## config.mk

```make
export PLATFORM = ihp-sg13g2
export DESIGN_NAME = vga_sync_rx
export DESIGN_NICKNAME = d
export VERILOG_FILES = /design/src/rtl/vga_sync_rx.sv
export SDC_FILE = /design/constraint.sdc
export NUM_CORES = 1
export LEC_CHECK = 0
export BUFFER_PORTS_ARGS = -buffer_cell sg13g2_buf_1
export CORE_UTILIZATION = 40
export DETAILED_ROUTE_END_ITERATION = 10
export PLACE_DENSITY_LB_ADDON = 0.3
export SLEW_MARGIN = 20
export SYNTH_ARGS = -nofsm -noshare
export SYNTH_HDL_FRONTEND = slang
export SYNTH_SLANG_ARGS = --single-unit
```

## constraint.sdc

```tcl
create_clock -name clk_pix -period 4 [get_ports clk_pix]
set_input_delay 0.4 -clock clk_pix [delete_from_list [all_inputs] [get_ports clk_pix]]
set_output_delay 0.4 -clock clk_pix [all_outputs]
set_load 0.03 [all_outputs]
```

## src/rtl/vga_sync_rx.sv

```systemverilog
// rtl/vga_sync_rx.sv - raster receiver: recovers pixel coordinates from syncs, checks timing, locks and re-emits pixels
module vga_sync_rx #(
  parameter int CORDW       = 10,
  parameter int H_ACTIVE    = 640,
  parameter int H_TOTAL     = 800,
  parameter int V_ACTIVE    = 480,
  parameter int V_TOTAL     = 525,
  parameter bit HSYNC_POL   = 1'b0,
  parameter bit VSYNC_POL   = 1'b0,
  parameter int LOCK_FRAMES = 2
) (
  input  logic             clk_pix,
  input  logic             rst_pix,
  input  logic             hsync,
  input  logic             vsync,
  input  logic             de,
  input  logic [7:0]       r,
  input  logic [7:0]       g,
  input  logic [7:0]       b,
  output logic [CORDW-1:0] rx_x,
  output logic [CORDW-1:0] rx_y,
  output logic             rx_valid,
  output logic [7:0]       rx_r,
  output logic [7:0]       rx_g,
  output logic [7:0]       rx_b,
  output logic             frame_start,
  output logic             locked,
  output logic             lock_lost,
  output logic [3:0]       err_flags
);

  localparam logic [CORDW-1:0] CMAX = '1;
  localparam int GW = (LOCK_FRAMES > 1) ? $clog2(LOCK_FRAMES) : 1;

  typedef enum logic [1:0] {SEARCH, ACQUIRE, LOCKED} state_t;

  state_t           state_q, state_d;
  logic             hs_a_q, hs_a_d, vs_a_q, vs_a_d, de_q, de_d;
  logic [CORDW-1:0] h_len_q, h_len_d, px_cnt_q, px_cnt_d;
  logic [CORDW-1:0] v_len_q, v_len_d, act_ln_q, act_ln_d;
  logic [GW-1:0]    good_q, good_d;
  logic             bad_q, bad_d;
  logic [3:0]       err_flags_q, err_flags_d;
  logic             locked_q, locked_d, lock_lost_q, lock_lost_d;
  logic             rx_valid_q, rx_valid_d, frame_start_q, frame_start_d;
  logic [CORDW-1:0] rx_x_q, rx_x_d, rx_y_q, rx_y_d;
  logic [7:0]       rx_r_q, rx_r_d, rx_g_q, rx_g_d, rx_b_q, rx_b_d;

  logic             hs_a, vs_a, hs_rise, vs_rise, de_fall, err_any;
  logic [CORDW:0]   v_cnt, a_cnt;
  logic [3:0]       err_now;

  always_comb begin
    hs_a    = (hsync == HSYNC_POL);
    vs_a    = (vsync == VSYNC_POL);
    hs_rise = hs_a & ~hs_a_q;
    vs_rise = vs_a & ~vs_a_q;
    de_fall = ~de & de_q;
    hs_a_d  = hs_a;
    vs_a_d  = vs_a;
    de_d    = de;

    // Events coincident with vs_rise belong to the frame that is ending.
    v_cnt = {1'b0, v_len_q} + (CORDW+1)'(hs_rise);
    a_cnt = {1'b0, act_ln_q} + (CORDW+1)'(de_fall);

    // px_cnt already includes the last active pixel when de falls.
    err_now[0] = hs_rise && (h_len_q != CORDW'(H_TOTAL - 1));
    err_now[1] = de_fall && (px_cnt_q != CORDW'(H_ACTIVE));
    err_now[2] = vs_rise && (v_cnt != (CORDW+1)'(V_TOTAL));
    err_now[3] = vs_rise && (a_cnt != (CORDW+1)'(V_ACTIVE));
    err_any    = |err_now;

    h_len_d  = hs_rise ? '0 : ((h_len_q == CMAX) ? h_len_q : h_len_q + 1'b1);
    px_cnt_d = de_fall ? '0 : ((de && px_cnt_q != CMAX) ? px_cnt_q + 1'b1 : px_cnt_q);
    v_len_d  = vs_rise ? '0 : ((hs_rise && v_len_q != CMAX) ? v_len_q + 1'b1 : v_len_q);
    act_ln_d = vs_rise ? '0 : ((de_fall && act_ln_q != CMAX) ? act_ln_q + 1'b1 : act_ln_q);

    err_flags_d = err_flags_q | ((state_q != SEARCH) ? err_now : 4'b0000);

    state_d = state_q;
    good_d  = good_q;
    bad_d   = bad_q;
    case (state_q)
      SEARCH: begin
        if (vs_rise) begin
          state_d = ACQUIRE;
          good_d  = '0;
          bad_d   = 1'b0;
        end
      end
      ACQUIRE: begin
        bad_d = bad_q | err_any;
        if (vs_rise) begin
          bad_d = 1'b0;
          if (bad_q || err_any) begin
            good_d = '0;
          end else if (good_q == GW'(LOCK_FRAMES - 1)) begin
            state_d = LOCKED;
            good_d  = '0;
          end else begin
            good_d = good_q + 1'b1;
          end
        end
      end
      LOCKED: begin
        if (err_any) state_d = SEARCH;
      end
      default: state_d = SEARCH;
    endcase

    lock_lost_d = (state_q == LOCKED) && err_any;
    locked_d    = (state_d == LOCKED);

    rx_valid_d    = locked_q & de;
    frame_start_d = locked_q & de & (px_cnt_q == '0) & (act_ln_q == '0);
    rx_x_d = '0;
    rx_y_d = '0;
    rx_r_d = 8'h00;
    rx_g_d = 8'h00;
    rx_b_d = 8'h00;
    if (rx_valid_d) begin
      rx_x_d = px_cnt_q;
      rx_y_d = act_ln_q;
      rx_r_d = r;
      rx_g_d = g;
      rx_b_d = b;
    end
  end

  always_ff @(posedge clk_pix or posedge rst_pix) begin
    if (rst_pix) begin
      state_q       <= SEARCH;
      hs_a_q        <= 1'b0;
      vs_a_q        <= 1'b0;
      de_q          <= 1'b0;
      h_len_q       <= '0;
      px_cnt_q      <= '0;
      v_len_q       <= '0;
      act_ln_q      <= '0;
      good_q        <= '0;
      bad_q         <= 1'b0;
      err_flags_q   <= 4'b0000;
      locked_q      <= 1'b0;
      lock_lost_q   <= 1'b0;
      rx_valid_q    <= 1'b0;
      frame_start_q <= 1'b0;
      rx_x_q        <= '0;
      rx_y_q        <= '0;
      rx_r_q        <= 8'h00;
      rx_g_q        <= 8'h00;
      rx_b_q        <= 8'h00;
    end else begin
      state_q       <= state_d;
      hs_a_q        <= hs_a_d;
      vs_a_q        <= vs_a_d;
      de_q          <= de_d;
      h_len_q       <= h_len_d;
      px_cnt_q      <= px_cnt_d;
      v_len_q       <= v_len_d;
      act_ln_q      <= act_ln_d;
      good_q        <= good_d;
      bad_q         <= bad_d;
      err_flags_q   <= err_flags_d;
      locked_q      <= locked_d;
      lock_lost_q   <= lock_lost_d;
      rx_valid_q    <= rx_valid_d;
      frame_start_q <= frame_start_d;
      rx_x_q        <= rx_x_d;
      rx_y_q        <= rx_y_d;
      rx_r_q        <= rx_r_d;
      rx_g_q        <= rx_g_d;
      rx_b_q        <= rx_b_d;
    end
  end

  assign rx_x        = rx_x_q;
  assign rx_y        = rx_y_q;
  assign rx_valid    = rx_valid_q;
  assign rx_r        = rx_r_q;
  assign rx_g        = rx_g_q;
  assign rx_b        = rx_b_q;
  assign frame_start = frame_start_q;
  assign locked      = locked_q;
  assign lock_lost   = lock_lost_q;
  assign err_flags   = err_flags_q;

endmodule

```

==> metrics.md <==
| Metric | Value |
|---|---|
| P&R area growth vs syn | 16.23% |
| Avg Vias per Cell | 5.872 |
| First-pass GRT wire length | 20,280 um |
| DP HPWL | 9513 um |
| Initial antenna violation count | 0 |
| CP required | 4.21 ns |
| Metal2 wire length | 6333 um |
| CTS Hold Bufs | 0 |
| TritonRoute pass-1 iters | 4 |
| Crit path launch | px_cnt_q[1]$_DFFE_PP0P_ |
| Setup violations, final | 0 |
| Ant diodes | 0 |
| Pins Over Slew Limit | 0 |
| Crit Path Max Fanout | 7 |
| Reg area | 4801 um^2 |
| Core Region | 17,910 um^2 |
| Worst-path clk slew | 0.04 ns |
| Largest net degree at the start of global routing | 17 |
| Tap Cells | 0 |
| Distinct cell type count after synthesis | 26 |
| Worst hold start | vsync |
| Wire length on Metal4 | 216 um |
| Setup TNS | 0 ns |
| Minimum clock period | 1.435 ns |
| CTS tree | built |
| # rows | 35 |
| Leakage power | 621.9 nW |
| Maximum clock path buffer count | 2 |
| Worst hold path cell count | 2 |
| Final total power | 2.052 mW |
| Routed wl Metal3 | 6000 um |
| Final Util | 0.4802 |
| Root buffer selected by CTS | buf_4 |
| Detail Route Antenna Nets | 0 |
| Synthesized Nets | 405 |
| YS warnings | 1 |
| Via count | 2,983 |
| Startpoint Class | register |
| TritonCTS Sinks | 98 |
| Avg Inst Size Synth | 19.68 um^2 |
| Post-CTS sizing | 0 |
| Hold Crit Class | in2reg |
| H-tree levels | 4 |
| Routed WL per cell | 24.70 um |
| Ys flop type | dfrbpq_1 |
| WHS | 0.1945 ns |
| # port buffers | 80 |
| Data arrival time of the critical path | 1.65 ns |
| Gate Count Post-Synth | 376 |
| WS Path Type | reg2reg |
| Post-route cell area | 8600 um^2 |
| Die Y | 171.0 um |
| Highest routed layer | Metal4 |
| WL final | 12,550 um |
| Number of fill cells | 1,021 |
| Fin crit share | 0.3587 |
| Via count of the first global-routing pass | 3,117 |
| Power per Cell Area | 238.6 nW/um^2 |
| Multi-input gate area | 2446 um^2 |
| Total track usage | 0.06089 |
| Max_slew headroom | 0.8560 |
| Fmax | 0.6969 GHz |
| CP endpoint kind | register |
| Initial Util | 0.4132 |
| Die area | 29,240 um^2 |
| Maximum vdd ir drop | 3.370 mV |
| R2R cell count | 5 |
| Synth Register Bits | 98 |
| Skew-Pair Late Insertion Delay | 0.34 ns |
| FF-to-FF Start | px_cnt_q[1]$_DFFE_PP0P_ |
| Placed Area | 8132 um^2 |
| Setup Skew | 0.005095 ns |
| Netlist Area Pre-Place | 7399 um^2 |
| Failing checks | fanout limit |
| Proportion of layout cells with a drive suffix above 1 | 0.03346 |
| Post-synthesis sequential area ratio | 0.6489 |
| Fin nets | 525 |
| RSZ-0062 raised after global routing | no |
| Placer Congestion | 0.4735 |
| Remaining global-route overflow | 0 |
| Initial DRC Count | 164 |
| Final Hold Viols | 0 |
| Max-cap check violation count | 0 |
| Pin slew with the least headroom to its limit | 0.3611 ns |
| Drc violations | 0 |
| Chip width | 171.0 um |
| Pins over their fanout limit | 1 |
| Postcts setup bufs | 0 |
| CTS Buf Count | 17 |
| Outcome | complete, but fails checks |
| Top-level port count | 81 |
==> critical path, cell delays in order (launching register included) <==
cell and delay [ns]:
dfrbpq_1 0.23, nor4_1 0.29, nand4_1 0.25, a22oi_1 0.26
and4_1 0.22, a21oi_1 0.06
==> final timing paths <==
check,slack (ns),end
setup reg to reg,2.57,state_q[0]$_DFF_PP0_
setup / recovery,2.57,state_q[0]$_DFF_PP0_
min in group asynchronous,0.35,px_cnt_q[4]$_DFFE_PP0P_
hold / removal,0.19,vs_a_q$_DFF_PP0_
max in group asynchronous,2.92,rx_g[5]$_DFF_PP0_
hold reg to reg,0.29,err_flags[0]$_DFF_PP0_
==> per-stage QoR <==
step                setup WS [ns]  instances
floorplan                   1.704        376
global placement            2.334        477
detailed placement          2.252        477
CTS                         2.536        508
global route                2.380        508
finish                      2.565        508
==> state kept, by name, summed over array words and instances (netlist names) <==
name	cells
lock_lost	1
good_q	1
px_cnt_q	10
de_q	1
rx_valid	1
rx_r	8
v_len_q	10
hs_a_q	1
act_ln_q	10
rx_x	10
bad_q	1
rx_y	10
err_flags	4
h_len_q	10
state_q	1
locked	1
vs_a_q	1
frame_start	1
rx_g	8
rx_b	8
==> per-layer routing <==
| layer | vias to the layer above | GRT usage |
|---|---|---|
| Metal5 | - | 0 |
| Metal4 | 0 | 0 |
| Metal3 | 46 | 0.09958 |
| Metal2 | 1319 | 0.1489 |
| Metal1 | 1618 | - |
==> where the power goes <==
group / internal, mW / switching (mW) / total [mW]
sequential: 1.37 / 0.0280 / 1.40
combinational: 0.0390 / 0.0529 / 0.0920
clock: 0.313 / 0.252 / 0.565
total: 1.72 / 0.333 / 2.05
==> kinds of logic after synthesis <==
kind of cell,count (synthesis),synth area share
mux,3,0.007357
compound gates,38,0.04879
simple gates,197,0.2450
xor+xnor,15,0.02943
flops,98,0.6489
buf+inv,25,0.02060
==> area by class of cell <==
class,instances,area share
clock buffers,17,0.04557
clock inverters,14,0.008861
inverters,16,0.01013
multi-input cells,253,0.2844
flip-flops and latches,98,0.5582
repair buffers,110,0.09283
==> synthesized netlist by cell type (all sizes together), types with 2 or more instances <==
cell type / instances / share of area
a21oi: 17 / 0.021
a221oi: 2 / 0.0039
and2: 46 / 0.056
and3: 3 / 0.0051
and4: 9 / 0.018
buf: 9 / 0.0088
dfrbpq: 98 / 0.65
inv: 16 / 0.012
mux2: 3 / 0.0074
nand2: 18 / 0.018
nand2b: 10 / 0.012
nand3: 13 / 0.016
nand3b: 5 / 0.0086
nand4: 9 / 0.013
nor2: 36 / 0.035
nor2b: 10 / 0.012
nor3: 22 / 0.027
nor4: 11 / 0.016
o21ai: 17 / 0.021
or2: 3 / 0.0037
xnor2: 11 / 0.022
xor2: 4 / 0.0078
==> layout by cell type, fill, tap and decap left out <==
cell type / count
or4_1: 1
a21oi_1: 17
dfrbpq_1: 98
a22oi_1: 1
or2_1: 3
nand4_1: 9
nor4_1: 11
mux2_1: 3
nor3_1: 22
xnor2_1: 11
buf_1: 110
xor2_1: 4
nand2_1: 18
a221oi_1: 2
nand3b_1: 5
nand2b_1: 10
buf_8: 16
buf_4: 1
o21ai_1: 17
or3_1: 1
nor2_1: 36
nand3_1: 13
nor2b_1: 10
and4_1: 9
a21o_1: 1
and3_1: 3
inv_1: 30
and2_1: 46
(Power assumes the default switching activity.)
